[src/rtl/i2c_target_rx.sv]
// Write-only I2C target: synchronises SCL/SDA, detects START/STOP, matches ADDR,
// shifts in data bytes MSB-first, ACKs through an open-drain enable and strobes each byte out.
module i2c_target_rx #(
    parameter logic [6:0] ADDR = 7'h2A
) (
    input  logic       clk,
    input  logic       rst_,
    input  logic       scl_in,
    input  logic       sda_in,
    output logic       sda_oe,
    output logic [7:0] rx_data,
    output logic       rx_valid,
    output logic       busy
);

    typedef enum logic [2:0] {
        S_IDLE,
        S_ADDR,
        S_ADDR_ACK,
        S_DATA,
        S_DATA_ACK,
        S_IGNORE
    } state_t;

    logic   scl_s1_q, scl_s2_q, scl_dly_q;
    logic   sda_s1_q, sda_s2_q, sda_dly_q;

    state_t     state_q, state_d;
    logic [2:0] cnt_q, cnt_d;
    logic [7:0] shift_q, shift_d;
    logic       done_q, done_d;
    logic       sda_oe_q, sda_oe_d;
    logic [7:0] rx_data_q, rx_data_d;
    logic       rx_valid_q, rx_valid_d;
    logic       busy_q, busy_d;

    logic scl_rise, scl_fall, start_det, stop_det;

    assign scl_rise  = scl_s2_q & ~scl_dly_q;
    assign scl_fall  = ~scl_s2_q & scl_dly_q;
    assign start_det = scl_s2_q & ~sda_s2_q & sda_dly_q;
    assign stop_det  = scl_s2_q & sda_s2_q & ~sda_dly_q;

    always_comb begin
        state_d    = state_q;
        cnt_d      = cnt_q;
        shift_d    = shift_q;
        done_d     = done_q;
        sda_oe_d   = sda_oe_q;
        rx_data_d  = rx_data_q;
        rx_valid_d = 1'b0;
        busy_d     = busy_q;

        // Bus conditions win over any same-cycle SCL edge; this also covers repeated START.
        if (start_det) begin
            state_d  = S_ADDR;
            cnt_d    = 3'd0;
            done_d   = 1'b0;
            busy_d   = 1'b1;
            sda_oe_d = 1'b0;
        end else if (stop_det) begin
            state_d  = S_IDLE;
            cnt_d    = 3'd0;
            done_d   = 1'b0;
            busy_d   = 1'b0;
            sda_oe_d = 1'b0;
        end else begin
            case (state_q)
                S_ADDR, S_DATA: begin
                    if (scl_rise && !done_q) begin
                        shift_d = {shift_q[6:0], sda_s2_q};
                        cnt_d   = cnt_q + 3'd1;
                        done_d  = (cnt_q == 3'd7);
                    end else if (scl_fall && done_q) begin
                        done_d = 1'b0;
                        if (state_q == S_ADDR) begin
                            if (shift_q[7:1] == ADDR && !shift_q[0]) begin
                                state_d  = S_ADDR_ACK;
                                sda_oe_d = 1'b1;
                            end else begin
                                state_d  = S_IGNORE;
                                sda_oe_d = 1'b0;
                            end
                        end else begin
                            rx_data_d  = shift_q;
                            rx_valid_d = 1'b1;
                            sda_oe_d   = 1'b1;
                            state_d    = S_DATA_ACK;
                        end
                    end
                end
                S_ADDR_ACK, S_DATA_ACK: begin
                    if (scl_fall) begin
                        sda_oe_d = 1'b0;
                        cnt_d    = 3'd0;
                        done_d   = 1'b0;
                        state_d  = S_DATA;
                    end
                end
                default: begin
                    sda_oe_d = 1'b0;
                end
            endcase
        end
    end

    always_ff @(posedge clk or negedge rst_) begin
        if (!rst_) begin
            scl_s1_q   <= 1'b1;
            scl_s2_q   <= 1'b1;
            scl_dly_q  <= 1'b1;
            sda_s1_q   <= 1'b1;
            sda_s2_q   <= 1'b1;
            sda_dly_q  <= 1'b1;
            state_q    <= S_IDLE;
            cnt_q      <= 3'd0;
            shift_q    <= 8'h00;
            done_q     <= 1'b0;
            sda_oe_q   <= 1'b0;
            rx_data_q  <= 8'h00;
            rx_valid_q <= 1'b0;
            busy_q     <= 1'b0;
        end else begin
            scl_s1_q   <= scl_in;
            scl_s2_q   <= scl_s1_q;
            scl_dly_q  <= scl_s2_q;
            sda_s1_q   <= sda_in;
            sda_s2_q   <= sda_s1_q;
            sda_dly_q  <= sda_s2_q;
            state_q    <= state_d;
            cnt_q      <= cnt_d;
            shift_q    <= shift_d;
            done_q     <= done_d;
            sda_oe_q   <= sda_oe_d;
            rx_data_q  <= rx_data_d;
            rx_valid_q <= rx_valid_d;
            busy_q     <= busy_d;
        end
    end

    assign sda_oe   = sda_oe_q;
    assign rx_data  = rx_data_q;
    assign rx_valid = rx_valid_q;
    assign busy     = busy_q;

endmodule
[config.mk]
export PLATFORM = ihp-sg13g2
export DESIGN_NAME = i2c_target_rx
export DESIGN_NICKNAME = d
export VERILOG_FILES = /design/src/rtl/i2c_target_rx.sv
export SDC_FILE = /design/constraint.sdc
export NUM_CORES = 1
export LEC_CHECK = 0
export BUFFER_PORTS_ARGS = -buffer_cell sg13g2_buf_1
export CORE_MARGIN = 24
export CORE_UTILIZATION = 55
export CTS_BUF_LIST = sg13g2_buf_4 sg13g2_buf_8
export CTS_CLUSTER_SIZE = 4
export DETAILED_ROUTE_END_ITERATION = 8
export PLACE_DENSITY = 0.87
export SYNTH_ARGS = -nofsm -noshare
export SYNTH_HDL_FRONTEND = slang
export SYNTH_SLANG_ARGS = --single-unit
[constraint.sdc]
create_clock -name clk -period 3.42 [get_ports clk]
set_clock_uncertainty 0.15 [all_clocks]
set_input_delay 1.026 -clock clk [delete_from_list [all_inputs] [get_ports clk]]
set_output_delay 1.026 -clock clk [all_outputs]
set_load 0.02 [all_outputs]
[ihp-sg13g2_excerpts/config.mk]
# Some lines of ihp-sg13g2/config.mk
# A value set with ?= is a default, which the design's own settings replace.
export DONT_USE_CELLS += \
sg13g2_lgcp_1 \
sg13g2_sighold \
sg13g2_slgcp_1 \
sg13g2_dfrbp_2
export MIN_ROUTING_LAYER    ?= Metal2
export MAX_ROUTING_LAYER    ?= Metal5
[ihp-sg13g2_excerpts/tech.lef]
# Some lines of ihp-sg13g2/lef/sg13g2_tech.lef
LAYER Metal2
  TYPE ROUTING ;
  DIRECTION VERTICAL ;
  PITCH 0.48 ;
  WIDTH 0.20 ;
END Metal2
LAYER Metal3
  TYPE ROUTING ;
  DIRECTION HORIZONTAL ;
  PITCH 0.42 ;
  WIDTH 0.20 ;
END Metal3
LAYER Metal4
  TYPE ROUTING ;
  DIRECTION VERTICAL ;
  PITCH 0.48 ;
  WIDTH 0.20 ;
END Metal4
LAYER Metal5
  TYPE ROUTING ;
  DIRECTION HORIZONTAL ;
  PITCH 0.42 ;
  WIDTH 0.20 ;
END Metal5
# Some lines of ihp-sg13g2/lef/sg13g2_stdcell.lef
SITE CoreSite
  CLASS CORE ;
  SIZE 0.48 BY 3.78 ;
END CoreSite
[ihp-sg13g2_excerpts/setRC.tcl]
# Some lines of ihp-sg13g2/setRC.tcl
# kohm/um and pF/um, for estimates until the routed wires are extracted.
set_layer_rc -layer Metal2 -resistance 2.53519E-03 -capacitance 1.69121E-04
set_layer_rc -layer Metal3 -resistance 1.54329E-03 -capacitance 1.82832E-04
set_layer_rc -layer Metal4 -resistance 6.31424E-04 -capacitance 1.66454E-04
set_layer_rc -layer Metal5 -resistance 6.84051E-04 -capacitance 8.57431E-05
set_wire_rc -signal -resistance 2.07259E-03 -capacitance 1.73072E-04
set_wire_rc -clock -resistance 2.48603E-03 -capacitance 1.44812E-04
[ihp-sg13g2_excerpts/cells.lib]
/* An excerpt, not the whole library; the values are those that the flow read. Cells: for some kinds
   of gate, the type with the most instances after synthesis (run 1). Some cells of the worst setup
   path after synthesis (run 1) are included. Some of that path's arcs have their delay table, with
   only the index points near the path's slews and loads. Everything else is left out. */
/* ihp-sg13g2/lib/sg13g2_stdcell_typ_1p20V_25C.lib */
library (sg13g2_stdcell_typ_1p20V_25C) {
  delay_model : table_lookup;
  capacitive_load_unit (1,pf);
  leakage_power_unit : "1pW";
  time_unit : "1ns";
  voltage_unit : "1V";
  input_threshold_pct_fall : 50;
  input_threshold_pct_rise : 50;
  nom_temperature : 25;
  nom_voltage : 1.2;
  output_threshold_pct_fall : 50;
  output_threshold_pct_rise : 50;
  slew_lower_threshold_pct_fall : 20;
  slew_lower_threshold_pct_rise : 20;
  slew_upper_threshold_pct_fall : 80;
  slew_upper_threshold_pct_rise : 80;
  operating_conditions (sg13g2_stdcell_typ_1p20V_25C) {
    process : 1;
    temperature : 25;
    voltage : 1.2;
  }
  lu_table_template (TIMING_DELAY_7x7ds1) {
    variable_1 : input_net_transition;
    variable_2 : total_output_net_capacitance;
  }
  cell (sg13g2_a21oi_1) {
    area : 9.072;
    cell_leakage_power : 114.477;
    pin (Y) {
      direction : "output";
      function : "!((A1*A2)+B1)";
    }
    pin (A1) {
      direction : "input";
      capacitance : 0.00301392;
      rise_capacitance : 0.00298592;
      fall_capacitance : 0.00304192;
    }
    pin (A2) {
      direction : "input";
      capacitance : 0.00304949;
      rise_capacitance : 0.00309582;
      fall_capacitance : 0.00300316;
    }
    pin (B1) {
      direction : "input";
      capacitance : 0.00287829;
      rise_capacitance : 0.0029488;
      fall_capacitance : 0.00280779;
    }
  }
  cell (sg13g2_dfrbpq_1) {
    area : 48.9888;
    cell_leakage_power : 510.516;
    pin (Q) {
      direction : "output";
      function : "IQ";
      timing () {
        related_pin : "CLK";
        timing_sense : non_unate;
        timing_type : rising_edge;
        cell_rise (TIMING_DELAY_7x7ds1) {
          index_1 ("0.0186, 0.0966");
          index_2 ("0.0234, 0.039, 0.0648");
          values ( \
            "0.221556, 0.264872, 0.336742", \
            "0.259702, 0.303134, 0.374646" \
          );
        }
      }
    }
    pin (CLK) {
      direction : "input";
      capacitance : 0.00276968;
      rise_capacitance : 0.00296935;
      fall_capacitance : 0.00253673;
    }
    pin (D) {
      direction : "input";
      capacitance : 0.00141962;
      rise_capacitance : 0.00140953;
      fall_capacitance : 0.00142972;
    }
    pin (RESET_B) {
      direction : "input";
      capacitance : 0.00508666;
      rise_capacitance : 0.00509659;
      fall_capacitance : 0.00507838;
    }
    ff (IQ,IQN) {
      clear : "RESET_B'";
      clocked_on : "CLK";
      next_state : "D";
    }
  }
  cell (sg13g2_mux2_1) {
    area : 18.144;
    cell_leakage_power : 246.339;
    pin (X) {
      direction : "output";
      function : "(!S*A0)+(S*A1)";
    }
    pin (A0) {
      direction : "input";
      capacitance : 0.00278055;
      rise_capacitance : 0.00282301;
      fall_capacitance : 0.00273808;
    }
    pin (A1) {
      direction : "input";
      capacitance : 0.00288461;
      rise_capacitance : 0.0029269;
      fall_capacitance : 0.00284232;
    }
    pin (S) {
      direction : "input";
      capacitance : 0.00505031;
      rise_capacitance : 0.00509659;
      fall_capacitance : 0.00500403;
    }
  }
}
Word-level counts from Yosys, hierarchy flattened. Index checks and enable logic that the tools add are counted.

Flip-flop bits (word level): 32. Input bits: 4. Output and inout port bits: 11. Logic and storage cells: 89.

Add/sub/neg operators: 1. Eq/ne operators: 11. Multiplexer cells: 34. Bitwise logic cells: 14. Reduce and logical (&&, ||, !) cells: 15.

Operators by type and width (number): 3-bit 2-to-1 mux (11); 1-bit 2-to-1 mux (19); 4-bit != test (second input constant) (4); 3-bit one-hot mux with 2 select lines (2); 3-bit AND reduction (3); 1-bit NOT (8); 4-bit AND reduction (2); 7-bit by 6-bit == test with 1-bit output (second input constant) (1); 1-bit AND (6); 3-bit by 2-bit == test with 1-bit output (second input constant) (2); 3-bit == test (second input constant) (2); 6-bit AND reduction (1); 5-bit != test (second input constant) (1); 1-bit one-hot mux with 2 select lines (2); 4-bit nonzero test (1); 2-bit OR reduction (2); 3-bit by 1-bit adder with 3-bit output (second input constant) (1); 3-bit by 1-bit == test with 1-bit output (second input constant) (1); 1-bit logical AND (3); 1-bit zero test (2); 2-bit nonzero test (1).

Longest topological paths before layout. Gate-level depths: netlist (run 1).

Depth after elaboration: 9. Mapped depth: 7. Depth with buffers taken out: 5.

Worst setup path before layout (run 1). No wires, ideal clock.

Kind: reg2out. Start: reg busy_q (netlist: busy). End: out busy. Arrival time: 0.220 ns. Data required time: 2.244 ns. Path slack: 2.024 ns. Stages on the path, launching flop included: 1. Path buffers: 0. Cell sequence: dfrbpq_1.

RTL lines: start: declaration (line 35) `logic busy_q, busy_d;`; start signal: assignment (line 137) `busy_q <= busy_d;`; end: declaration (line 13) `output logic busy`.

No word-level cell between the ends.

The excerpt's cells in the synthesized netlist (run 1).
Cells by type: dfrbpq_1 (number 32, total area 1567.6 um^2); mux2_1 (number 17, total area 308.4 um^2); a21oi_1 (number 11, total area 99.8 um^2); other types (24) (number 82, total area 823.5 um^2); all cells (number 142, total area 2799.4 um^2).

Worst setup path after synthesis (run 1), arc by arc. No wires, ideal clock.

Kind: reg2out. Launch clock arrival: 0.0000 ns.

Arcs: dfrbpq_1 (pins CLK to Q, edge in and out rise to rise, input transition 0.0000 ns, output load 0.0262 pF, arc delay 0.2204 ns, arrival at the output 0.2204 ns).

Arrival time: 0.2204 ns. Data required time: 2.2440 ns. Path slack: 2.0236 ns.

==> results of run 1 <==
-- worst max-delay path: stages --
cell	delay (ps)
buf_1	150
buf_1	200
buf_1	230
-- cell type report --
class | count | share of cell area, %
sequential | 32 | 52.1
multi-input combinational | 96 | 36.2
timing repair buffer | 24 | 5.79
clock buffer | 9 | 4.34
inverter | 9 | 1.63
-- power groups by stage --
stage	clock (W)	combinational (W)	sequential (W)
finish	0.000173	0.0000779	0.000609
global route	0.000195	0.0000860	0.000615
CTS	0.000178	0.0000783	0.000608
detailed placement	0	0.0000781	0.000613
global placement	0	0.0000727	0.000609
floorplan	0	0.0000605	0.000602
-- sequential cells by signal, indices dropped and copies added (netlist names) --
signal,cells
sda_s2_q,1
rx_valid,1
busy,1
sda_dly_q,1
scl_dly_q,1
rx_data,8
state_q,3
scl_s1_q,1
cnt_q,3
scl_s2_q,1
shift_q,8
sda_oe,1
sda_s1_q,1
done_q,1
-- metrics by stage --
| stage | area [µm²] | setup slack, ps |
|---|---|---|
| after floorplan | 2800 | 2020 |
| after global placement | 2880 | 1500 |
| after detailed placement | 2880 | 1470 |
| after CTS | 3010 | 1670 |
| after global routing | 3010 | 1630 |
| final | 3010 | 1700 |
-- cell families after synthesis --
group                     synth area share (%)
xor gates and xnor gates                  1.04
and+or+nand+nor                           15.6
AOI/OAI and AO/OA                         10.6
DFF                                       56.0
buffers and inverters                     5.12
muxes                                     11.7
-- worst max-delay path by stage --
stage | slack, ps | start | end | cells past startpoint
floorplan | 2020 | busy | busy | 0
global placement | 1500 | rst_ | cnt_q[2] | 3
detailed placement | 1470 | rst_ | cnt_q[1] | 3
CTS | 1670 | busy | busy | 1
global route | 1630 | busy | busy | 1
finish | 1700 | rst_ | cnt_q[1] | 3
-- cells in the final DEF, fill, tap and decap left out --
cell type | synthesis | final
nand2_2 | 1 | 1
nor4_2 | 2 | 2
inv_1 | 9 | 9
and2_2 | 1 | 1
nor2b_2 | 3 | 3
a21o_1 | 3 | 3
or2_1 | 4 | 4
nand3_1 | 3 | 3
nand3b_1 | 1 | 1
or3_1 | 1 | 1
mux2_1 | 17 | 17
xor2_1 | 2 | 2
nor3_1 | 2 | 2
nand2b_1 | 3 | 3
or4_1 | 1 | 1
buf_4 | 1 | 9
nor2_1 | 11 | 11
a21oi_1 | 11 | 11
mux2_2 | 1 | 1
and2_1 | 2 | 2
buf_1 | 0 | 24
dfrbpq_1 | 32 | 32
o21ai_1 | 9 | 9
a22oi_1 | 7 | 7
nand2_1 | 8 | 8
nor2b_1 | 3 | 3
-- layer usage --
| metal | share of wire [%] | vias to the layer above |
|---|---|---|
| Metal1 | - | 576 |
| Metal2 | 51 | 461 |
| Metal4 | 4.8 | 0 |
| Metal5 | 0 | - |
| Metal3 | 44 | 41 |
==> run metrics, run 1 <==
Initial DRT Pass Iterations 4; Synth top area share a little under three fifths; hold_sp sda_s1_q; most frequent cell after synthesis dfrbpq_1; hold buffer count at CTS 0; Metal3 wire length approximately 1.8 mm; Setup Crit Path Kind input port to async pin; reg-to-reg critical path startpoint scl_s2_q; GRT Metal4 Usage 0%; CP arrival about 1600 ps; r2r endpoint rx_data[7]; post-CTS setup buffers 0; Storage cell area between 1500 and 2000 µm²; Iter 0 DRT Violations between 90 and 100; Min-Delay Endpoint sda_s2_q; final layout net count between 150 and 200; CP Capture Type async pin; switching share of power between 15 and 20%; RSZ-0062 raised after global routing false; Synth area leaders dfrbpq_1, mux2_1, a21oi_1, o21ai_1, nor2_1; Mapped Area between 2000 and 3000 µm²; NetSw 0.000147 W; Least-Margin Pin Slew roughly 220 ps; Rows 18; Metal3 Track Usage GR under 10%; Max-slew headroom ~91%; leakage power 132 nW; Fill cells between 200 and 250; Seq/Total Area, Yosys 56.0%; Clock Latency Late Sink between 200 and 250 ps; Post-Synthesis Cells around 140; core footprint 4830 µm²; vias in the first global route 1109; Total GRT Usage 4.51%; Tmin final roughly 1700 ps; wl on Metal2 between 2 and 2.5 mm; Fmax approximately 0.58 GHz; Synth Flop Type dfrbpq_1; CTS tree built; P_int approximately 0.00071 W; ratio of cells with drive above 1 in the final layout 10.0%; setup TNS 0 ps; Metal4 wire length 200 µm; Post-synth top cells dfrbpq_1, mux2_1, a21oi_1, nor2_1; Pwr Density 285 nW/µm²; H-tree depth 3; Starting Density between 50% and 60%; RD Place Congestion ~0.50; gr busiest metal Metal2; post_cts resized 0; n_taps 0; WL/cell ~25 µm; via count around 1100; clock root buffer buf_4; crit path launch type input port; Routed Antenna Nets 0; initial antenna violation count 0; Synthesized Nets 146; full die area about 14000 µm²; Top Ports 15; CP Data Required Time roughly 3300 ps; post-synth top area cell dfrbpq_1; Clock Path Buffers 2; Final Hold Violating Endpoints 0; Clock transition at path regs 30 ps; CTS buffer count 9; synth warn 1; maximum net fanout on the critical path 8; status completed; hold_ws between 40 and 50 ps; Tot Pwr 0.000859 W; Die X-Extent 119 µm; vias per cell 6.34; final setup fails 0; Sequential Power Share between 70% and 80%; fin cells 170; WHS Path Cells 0; HP Class flop to flop; Combinational Power Share a little under a tenth; period utilisation layout 50.4%; first-pass GRT wire length around 7 mm; Netlist cell types 27; final design utilization 62.3%; largest net degree at the start of global routing 9; Metal2 GRT Util a little under an eighth; Yosys reg bits 32; Die Span Y approximately 120 µm; Peak VDD IR ~1.6 mV; Area growth syn-to-layout 7.52%; Final Slew Violations 0; Avg Synthesized Cell Area 19.7 µm²; max-cap violation count 0; DRC violations left 0; port bufs 14; max-fanout violation count 0; dpl hpwl between 3 and 4 mm; Clk pwr share around a fifth; multi-input logic area ~1100 µm²; R2R Setup Slk between 1500 and 2000 ps; grt ovf 0; R2R depth 6; DP Cell Count about 160; Diodes inserted 0; final WL roughly 4.2 mm; clk sinks 32
(Power assumes the default switching activity.)
==> run 2: changes to the inputs <==
Settings changed: ABC_AREA set to 1, PLACE_DENSITY 0.87 to 0.88.
Clock period 3.42 ns to 1.7 ns, I/O delays scaled along.
==> run 2 against run 1 <==
Register-to-register slack worse by 1500 ps. Die area down 3.2%. Total power up 130%. Sequential cell count unchanged. First-iteration DRC count up 2.2%. Worst setup slack worse by 1200 ps. Via count up 7.5%. Combinational power rose to 5.3 times the previous value. Global-route usage about the same. Clock-buffer cell count unchanged. Worst hold slack better by 5.6 ps. Synthesized cell count up 20%.
==> run metrics, run 2 <==
status completed (unchanged); setup TNS 0 ps (unchanged); final setup fails 0 (unchanged); vias per cell 5.77 (was 6.34); Die Span Y 117 µm (was 119 µm); n_taps 0 (unchanged); hold buffer count at CTS 0 (unchanged); Synthesized Nets 174 (was 146); leakage power 111 nW (was 132 nW); CP arrival 1170 ps (was 1610 ps); crit path launch type flop (was input port); CP Capture Type flop (was async pin); Post-synth top cells nand2_1, dfrbpq_1, inv_1 (was dfrbpq_1, mux2_1, a21oi_1, nor2_1); vias in the first global route 1157 (was 1109); R2R Setup Slk 460 ps (was 1940 ps); Synth area leaders dfrbpq_1, nand2_1, o21ai_1, nor2_1, inv_1 (was dfrbpq_1, mux2_1, a21oi_1, o21ai_1, nor2_1); period utilisation layout between 70% and 80%; Sequential Power Share 61.6% (was 70.9%); post-CTS setup buffers 0 (unchanged); first-pass GRT wire length 6.71 mm (was 6.93 mm); Clock Path Buffers 2 (unchanged); Die X-Extent 117 µm (was 119 µm); largest net degree at the start of global routing 9 (unchanged); Buf/Inv on CP 1 (was 3); Combinational Power Share 20.5% (was 9.1%); port bufs 14 (unchanged); crit-path cells nor2_1 -> nand2_2 -> nand2_2 -> nor2_2 -> nand2_2 -> buf_1 -> o21ai_1 (was buf_1 -> buf_1 -> buf_1); commonest non-fill, non-tap cells in the layout nand2_1, dfrbpq_1, buf_1 (was dfrbpq_1, buf_1, mux2_1); ratio of cells with drive above 1 in the final layout 8.96% (was 10.0%); CP max stage delay 250 ps (was 230 ps); most frequent cell after synthesis nand2_1 (was dfrbpq_1); RSZ-0062 raised after global routing false (unchanged); Max-slew headroom 91.3% (was 91.4%); PnR worst setup slack 463 ps (was 1700 ps); CTS buffer count 9 (unchanged); Mapped Area 2650 µm² (was 2800 µm²); NetSw 0.000491 W (was 0.000147 W); Setup Slack @ Placement 428 ps (was 1470 ps); Seq/Total Area, Yosys 59.1% (was 56.0%); Netlist cell types 16 (was 27); Area growth syn-to-layout 10.4% (was 7.52%); DP Cell Count 192 (was 161); commonest non-fill, non-tap cell in the layout nand2_1 (was dfrbpq_1); Min-Delay Endpoint scl_s2_q (was sda_s2_q); hold_sp scl_s1_q (was sda_s1_q); most frequent CP cell nand2_2 (was buf_1); post_cts resized 0 (unchanged); Final Slew Violations 0 (unchanged); Tmin final ~1200 ps; switching share of power 24.5% (was 17.1%); Clock Latency Late Sink 220 ps (was 210 ps); WHS Path Cells 0 (unchanged); final WL 4.05 mm (was 4.17 mm); Starting Density 59.7% (was 57.9%); max-fanout violation count 0 (unchanged); H-tree depth 3 (unchanged); fin cells 201 (was 170); via count 1159 (was 1078); clk sinks 32 (unchanged); Iter 0 DRT Violations 95 (was 93); max-cap violation count 0 (unchanged); maximum net fanout on the critical path 8 (unchanged); Peak VDD IR 5.20 mV (was 1.63 mV); Rows 17 (was 18); Final Hold Violating Endpoints 0 (unchanged); synth warn 1 (unchanged); Setup Crit Path Kind flop to flop (was input port to async pin); Placed Area 2800 µm² (was 2880 µm²); WL/cell 20.1 µm (was 24.5 µm); DRC violations left 0 (unchanged); Post-Synthesis Cells 170 (was 142); Initial DRT Pass Iterations 4 (unchanged); post-synth top area cell dfrbpq_1 (unchanged); full die area 13800 µm² (was 14200 µm²); grt ovf 0 (unchanged); Pwr Density 684 nW/µm² (was 285 nW/µm²); Final Cell Area 2930 µm² (was 3010 µm²); P_int 0.00151 W (was 0.000712 W); R2R depth 7 (was 6); HP Class flop to flop (unchanged); r2r endpoint rx_data[7] (unchanged); Synth top area share 59.1% (was 56.0%); RD Place Congestion 0.490 (was 0.498); Total GRT Usage 4.48% (was 4.51%); Clk pwr share 17.9% (was 20.1%); clock root buffer buf_4 (unchanged); CP Data Required Time 1630 ps (was 3310 ps); core footprint 4440 µm² (was 4830 µm²); CTS tree built (unchanged); Yosys reg bits 32 (unchanged); Routed Antenna Nets 0 (unchanged); CP top delay family simple AND/OR/NAND/NOR gates (was buffers and inverters); Fmax around 0.8 GHz; final layout net count 207 (was 176); initial antenna violation count 0 (unchanged); Synth Flop Type dfrbpq_1 (unchanged); critical path's slowest cell dfrbpq_1 (was buf_1); Top Ports 15 (unchanged); Avg Synthesized Cell Area 15.6 µm² (was 19.7 µm²); reg-to-reg critical path startpoint scl_s2_q (unchanged); Least-Margin Pin Slew 219 ps (was 216 ps); Clock transition at path regs 40 ps (was 30 ps); Diodes inserted 0 (unchanged); dpl hpwl 3.01 mm (was 3.38 mm)
## run 2: cell count changes in the layout (fill, tap and decap cells not counted), moves of 4 or more
cell,before,now
nand2_2,1,5
nand2_1,8,54
inv_1,9,19
a22oi_1,7,0
or2_1,4,0
o21ai_1,9,17
nand3_1,3,10
mux2_1,17,0
a21oi_1,11,1
nor2_1,11,16
## run 2: worst max-delay path by stage
stage,from,end,slack [ps],cells past startpoint
floorplan,scl_s2_q,rx_data[0],610,7
global placement,rst_,rx_data[5],460,2
detailed placement,rst_,rx_data[4],430,2
CTS,scl_s2_q,shift_q[4],450,7
global route,scl_s2_q,rx_data[7],330,7
finish,scl_s2_q,rx_data[7],460,7
## run 2: per-stage QoR
stage	util (%)	hold slack, ps	total power, W
4_1_cts	65.9	51.4	0.00201
5_1_grt	65.9	61.8	0.00212
2_1_floorplan	-	33.6	0.00154
3_3_place_gp	63.0	36.7	0.00162
3_5_place_dp	63.0	41.5	0.00164
6_report	65.9	49.9	0.00200
## run 2: kinds of logic after synthesis
group | count (synthesis) | share of synthesized area (%)
xor+xnor | 1 | 0.547
simple gates | 95 | 28.2
flops | 32 | 59.1
buf+inv | 23 | 5.54
compound gates | 19 | 6.63
## run 2: worst register-to-register path: stages (launching register included)
cell,delay (ps)
dfrbpq_1,250
nor2_1,80
nand2_2,60
nand2_2,80
nor2_2,150
nand2_2,80
buf_1,150
o21ai_1,110
## run 2: routing by layer
metal | wire (µm) | track usage (%) | share of wire [%] | vias to the layer above
Metal3 | 1780 | 6.63 | 44 | 35
Metal5 | 7 | 0 | 0.17 | -
Metal2 | 2070 | 11.8 | 51 | 498
Metal1 | - | - | - | 624
Metal4 | 188 | 0.135 | 4.6 | 2
## run 2: power groups by stage
stage | registers, W | logic [W] | clock network (W)
floorplan | 0.00124 | 0.000304 | 0
global placement | 0.00124 | 0.000378 | 0
detailed placement | 0.00124 | 0.000397 | 0
CTS | 0.00123 | 0.000403 | 0.000370
global route | 0.00124 | 0.000469 | 0.000408
finish | 0.00123 | 0.000410 | 0.000359
## run 2: layout make-up
class                   count  area [µm²]
flip-flops and latches     32        1570
fillers                   207        1510
multi-input cells         115         938
repair buffers             24         174
clock buffers               9         131
inverters                  21         118
==> run 3: changes to the inputs <==
Settings changed: ABC_AREA 1 to 0, CORE_UTILIZATION 55 to 54, PLACE_DENSITY 0.88 to 0.89.
Clock period 1.7 ns to 1.1 ns, I/O delays scaled along.
==> run 3 against run 2 <==
The run now ends with setup timing unresolved. Sequential power is 54% higher. Total power is 48% higher. Worst setup slack worse by 670 ps. Utilization is 11 points higher. Largest power group unchanged. Die area is 4.4% higher. Highest routed layer unchanged. First-iteration DRC count is 110% higher. Maximum frequency is 5.7% lower.
==> run metrics, run 3 (synthesis gave the netlist of run 1 again) <==
Top Ports 15 (unchanged); Pwr Density 790 nW/µm² (was 684 nW/µm²); hold_sp sda_s1_q (was scl_s1_q); initial antenna violation count 0 (unchanged); R2R Setup Slk -210 ps (was 460 ps); dpl hpwl 4.13 mm (was 3.01 mm); vias per cell 6.58 (was 5.77); core footprint 4900 µm² (was 4440 µm²); CTS tree built (unchanged); Die Span Y 120 µm (was 117 µm); CP arrival 1260 ps (was 1170 ps); Tot Pwr 0.00296 W (was 0.00200 W); critical path's slowest cell dfrbpq_2 (was dfrbpq_1); Setup Crit Path Kind flop to flop (unchanged); Peak VDD IR 8.15 mV (was 5.20 mV); Clock Path Buffers 2 (unchanged); WHS Path Cells 0 (unchanged); clock root buffer buf_4 (unchanged); CP top delay family buffers and inverters (was simple AND/OR/NAND/NOR gates); final setup fails 24 (was 0); maximum net fanout on the critical path 6 (was 8); Least-Margin Pin Slew 177 ps (was 219 ps); grt ovf 0 (unchanged); RD Place Congestion 0.491 (was 0.490); Starting Density 57.1% (was 59.7%); Final Slew Violations 0 (unchanged); max-fanout violation count 0 (unchanged); vias in the first global route 1446 (was 1157); period utilisation layout 119% (was 72.7%); final WL 7.28 mm (was 4.05 mm); CP max stage delay 210 ps (was 250 ps); commonest non-fill, non-tap cells in the layout buf_1, dfrbpq_1, mux2_1 (was nand2_1, dfrbpq_1, buf_1); PnR worst setup slack -211 ps (was 463 ps); Fill cells 176 (was 207); first-pass GRT wire length 9.77 mm (was 6.71 mm); Clock Latency Late Sink 220 ps (about the same); CTS buffer count 9 (unchanged); max-cap violation count 0 (unchanged); Setup Slack @ Placement -133 ps (was 428 ps); DRC violations left 0 (unchanged); final layout net count 232 (was 207); Die X-Extent 120 µm (was 117 µm); HP Class flop to flop (unchanged); Final Cell Area 3740 µm² (was 2930 µm²); Area growth syn-to-layout 33.8% (was 10.4%); Min-Delay Endpoint sda_s2_q (was scl_s2_q); Buf/Inv on CP 4 (was 1); crit path from state_q[0] (was scl_s2_q); status finished, violations left (was completed); leakage power 108 nW (was 111 nW); Placed Area 3180 µm² (was 2800 µm²); ratio of cells with drive above 1 in the final layout 28.3% (was 8.96%); Tmin final 1310 ps (was 1240 ps); Total GRT Usage 6.33% (was 4.48%); CP Capture Type flop (unchanged); reg-to-reg critical path startpoint state_q[0] (was scl_s2_q); Max-slew headroom 92.9% (was 91.3%); crit path launch type flop (unchanged); crit-path cells buf_2 -> buf_2 -> nand2_2 -> nor4_2 -> buf_8 -> buf_1 -> mux2_1 (was nor2_1 -> nand2_2 -> nand2_2 -> nor2_2 -> nand2_2 -> buf_1 -> o21ai_1); Initial DRT Pass Iterations 4 (unchanged); CP Data Required Time 1050 ps (was 1630 ps); n_taps 0 (unchanged); via count 1533 (was 1159); Clock transition at path regs 40 ps (about the same); Diodes inserted 0 (unchanged); full die area 14400 µm² (was 13800 µm²); Iter 0 DRT Violations 201 (was 95); violated checks setup timing; clk sinks 32 (unchanged); Fmax 0.763 GHz (was 0.809 GHz); Final Hold Violating Endpoints 0 (unchanged); hold_ws 52.9 ps (was 49.9 ps); R2R depth 7 (unchanged); most frequent CP cell buf_2 (was nand2_2); r2r endpoint shift_q[6] (was rx_data[7]); H-tree depth 3 (unchanged); largest net degree at the start of global routing 9 (unchanged); Rows 18 (was 17); commonest non-fill, non-tap cell in the layout buf_1 (was nand2_1); RSZ-0062 raised after global routing true (was false); port bufs 14 (unchanged); WL/cell 31.2 µm (was 20.1 µm); setup TNS -3380 ps (was 0 ps); Routed Antenna Nets 0 (unchanged)
-- run 3: cell count changes in the layout (fill, tap and decap cells not counted), sizes merged, moves of 3 or more --
cell   change
nand3      -7
nor2       -7
a21oi     +10
nor3       -3
buf       +56
nand2     -50
or2        +4
inv        -5
and2       +3
a22oi      +7
nor2b      +4
o21ai      -8
mux2      +18
-- run 3: cell type report --
| cell class | instances | area (µm²) | share of cell area, % |
|---|---|---|---|
| clock buffers | 9 | 131 | 3.49 |
| clock inverters | 7 | 38.1 | 1.02 |
| inverters | 9 | 52.6 | 1.41 |
| multi-input cells | 96 | 1150 | 30.7 |
| flip-flops and latches | 32 | 1590 | 42.4 |
| repair buffers | 80 | 787 | 21.0 |
-- run 3: repair_timing --
item,4_1_cts,5_1_grt
gates resized for setup,20,23
setup buffers,11,15
endpoints found under the setup margin,22,24
hold buffers,0,0
pin swaps,16,14
-- run 3: where the power goes --
part | switching [W] | total [W] | internal (W)
logic | 0.000221 | 0.000438 | 0.000217
registers | 0.0000868 | 0.00189 | 0.00180
clock network | 0.000311 | 0.000630 | 0.000319
total | 0.000619 | 0.00296 | 0.00234
-- run 3: worst max path at each step --
stage	end	cells after the start
2_1_floorplan	shift_q[3]	5
3_3_place_gp	done_q	6
3_5_place_dp	done_q	6
4_1_cts	done_q	6
5_1_grt	done_q	6
6_report	shift_q[6]	7
-- run 3: stage by stage --
stage | utilization, % | std cells
floorplan | - | 142
global placement | 64.9 | 194
detailed placement | 64.9 | 194
CTS | 71.9 | 221
global route | 76.4 | 233
finish | 76.4 | 233
-- run 3: worst reg2reg max path: stages, from the launching register on --
cell	delay [ps]
dfrbpq_2	210
buf_2	80
buf_2	70
nand2_2	80
nor4_2	200
buf_8	140
buf_1	90
mux2_1	170
-- run 3: metal layers --
metal / track usage (%) / share of wire, % / up-vias / wire, µm
Metal1: - / - / 694 / -
Metal2: 17.1 / 50 / 694 / 3640
Metal3: 8.00 / 36 / 143 / 2590
Metal4: 1.59 / 14 / 2 / 1040
Metal5: 0 / 0.027 / - / 2
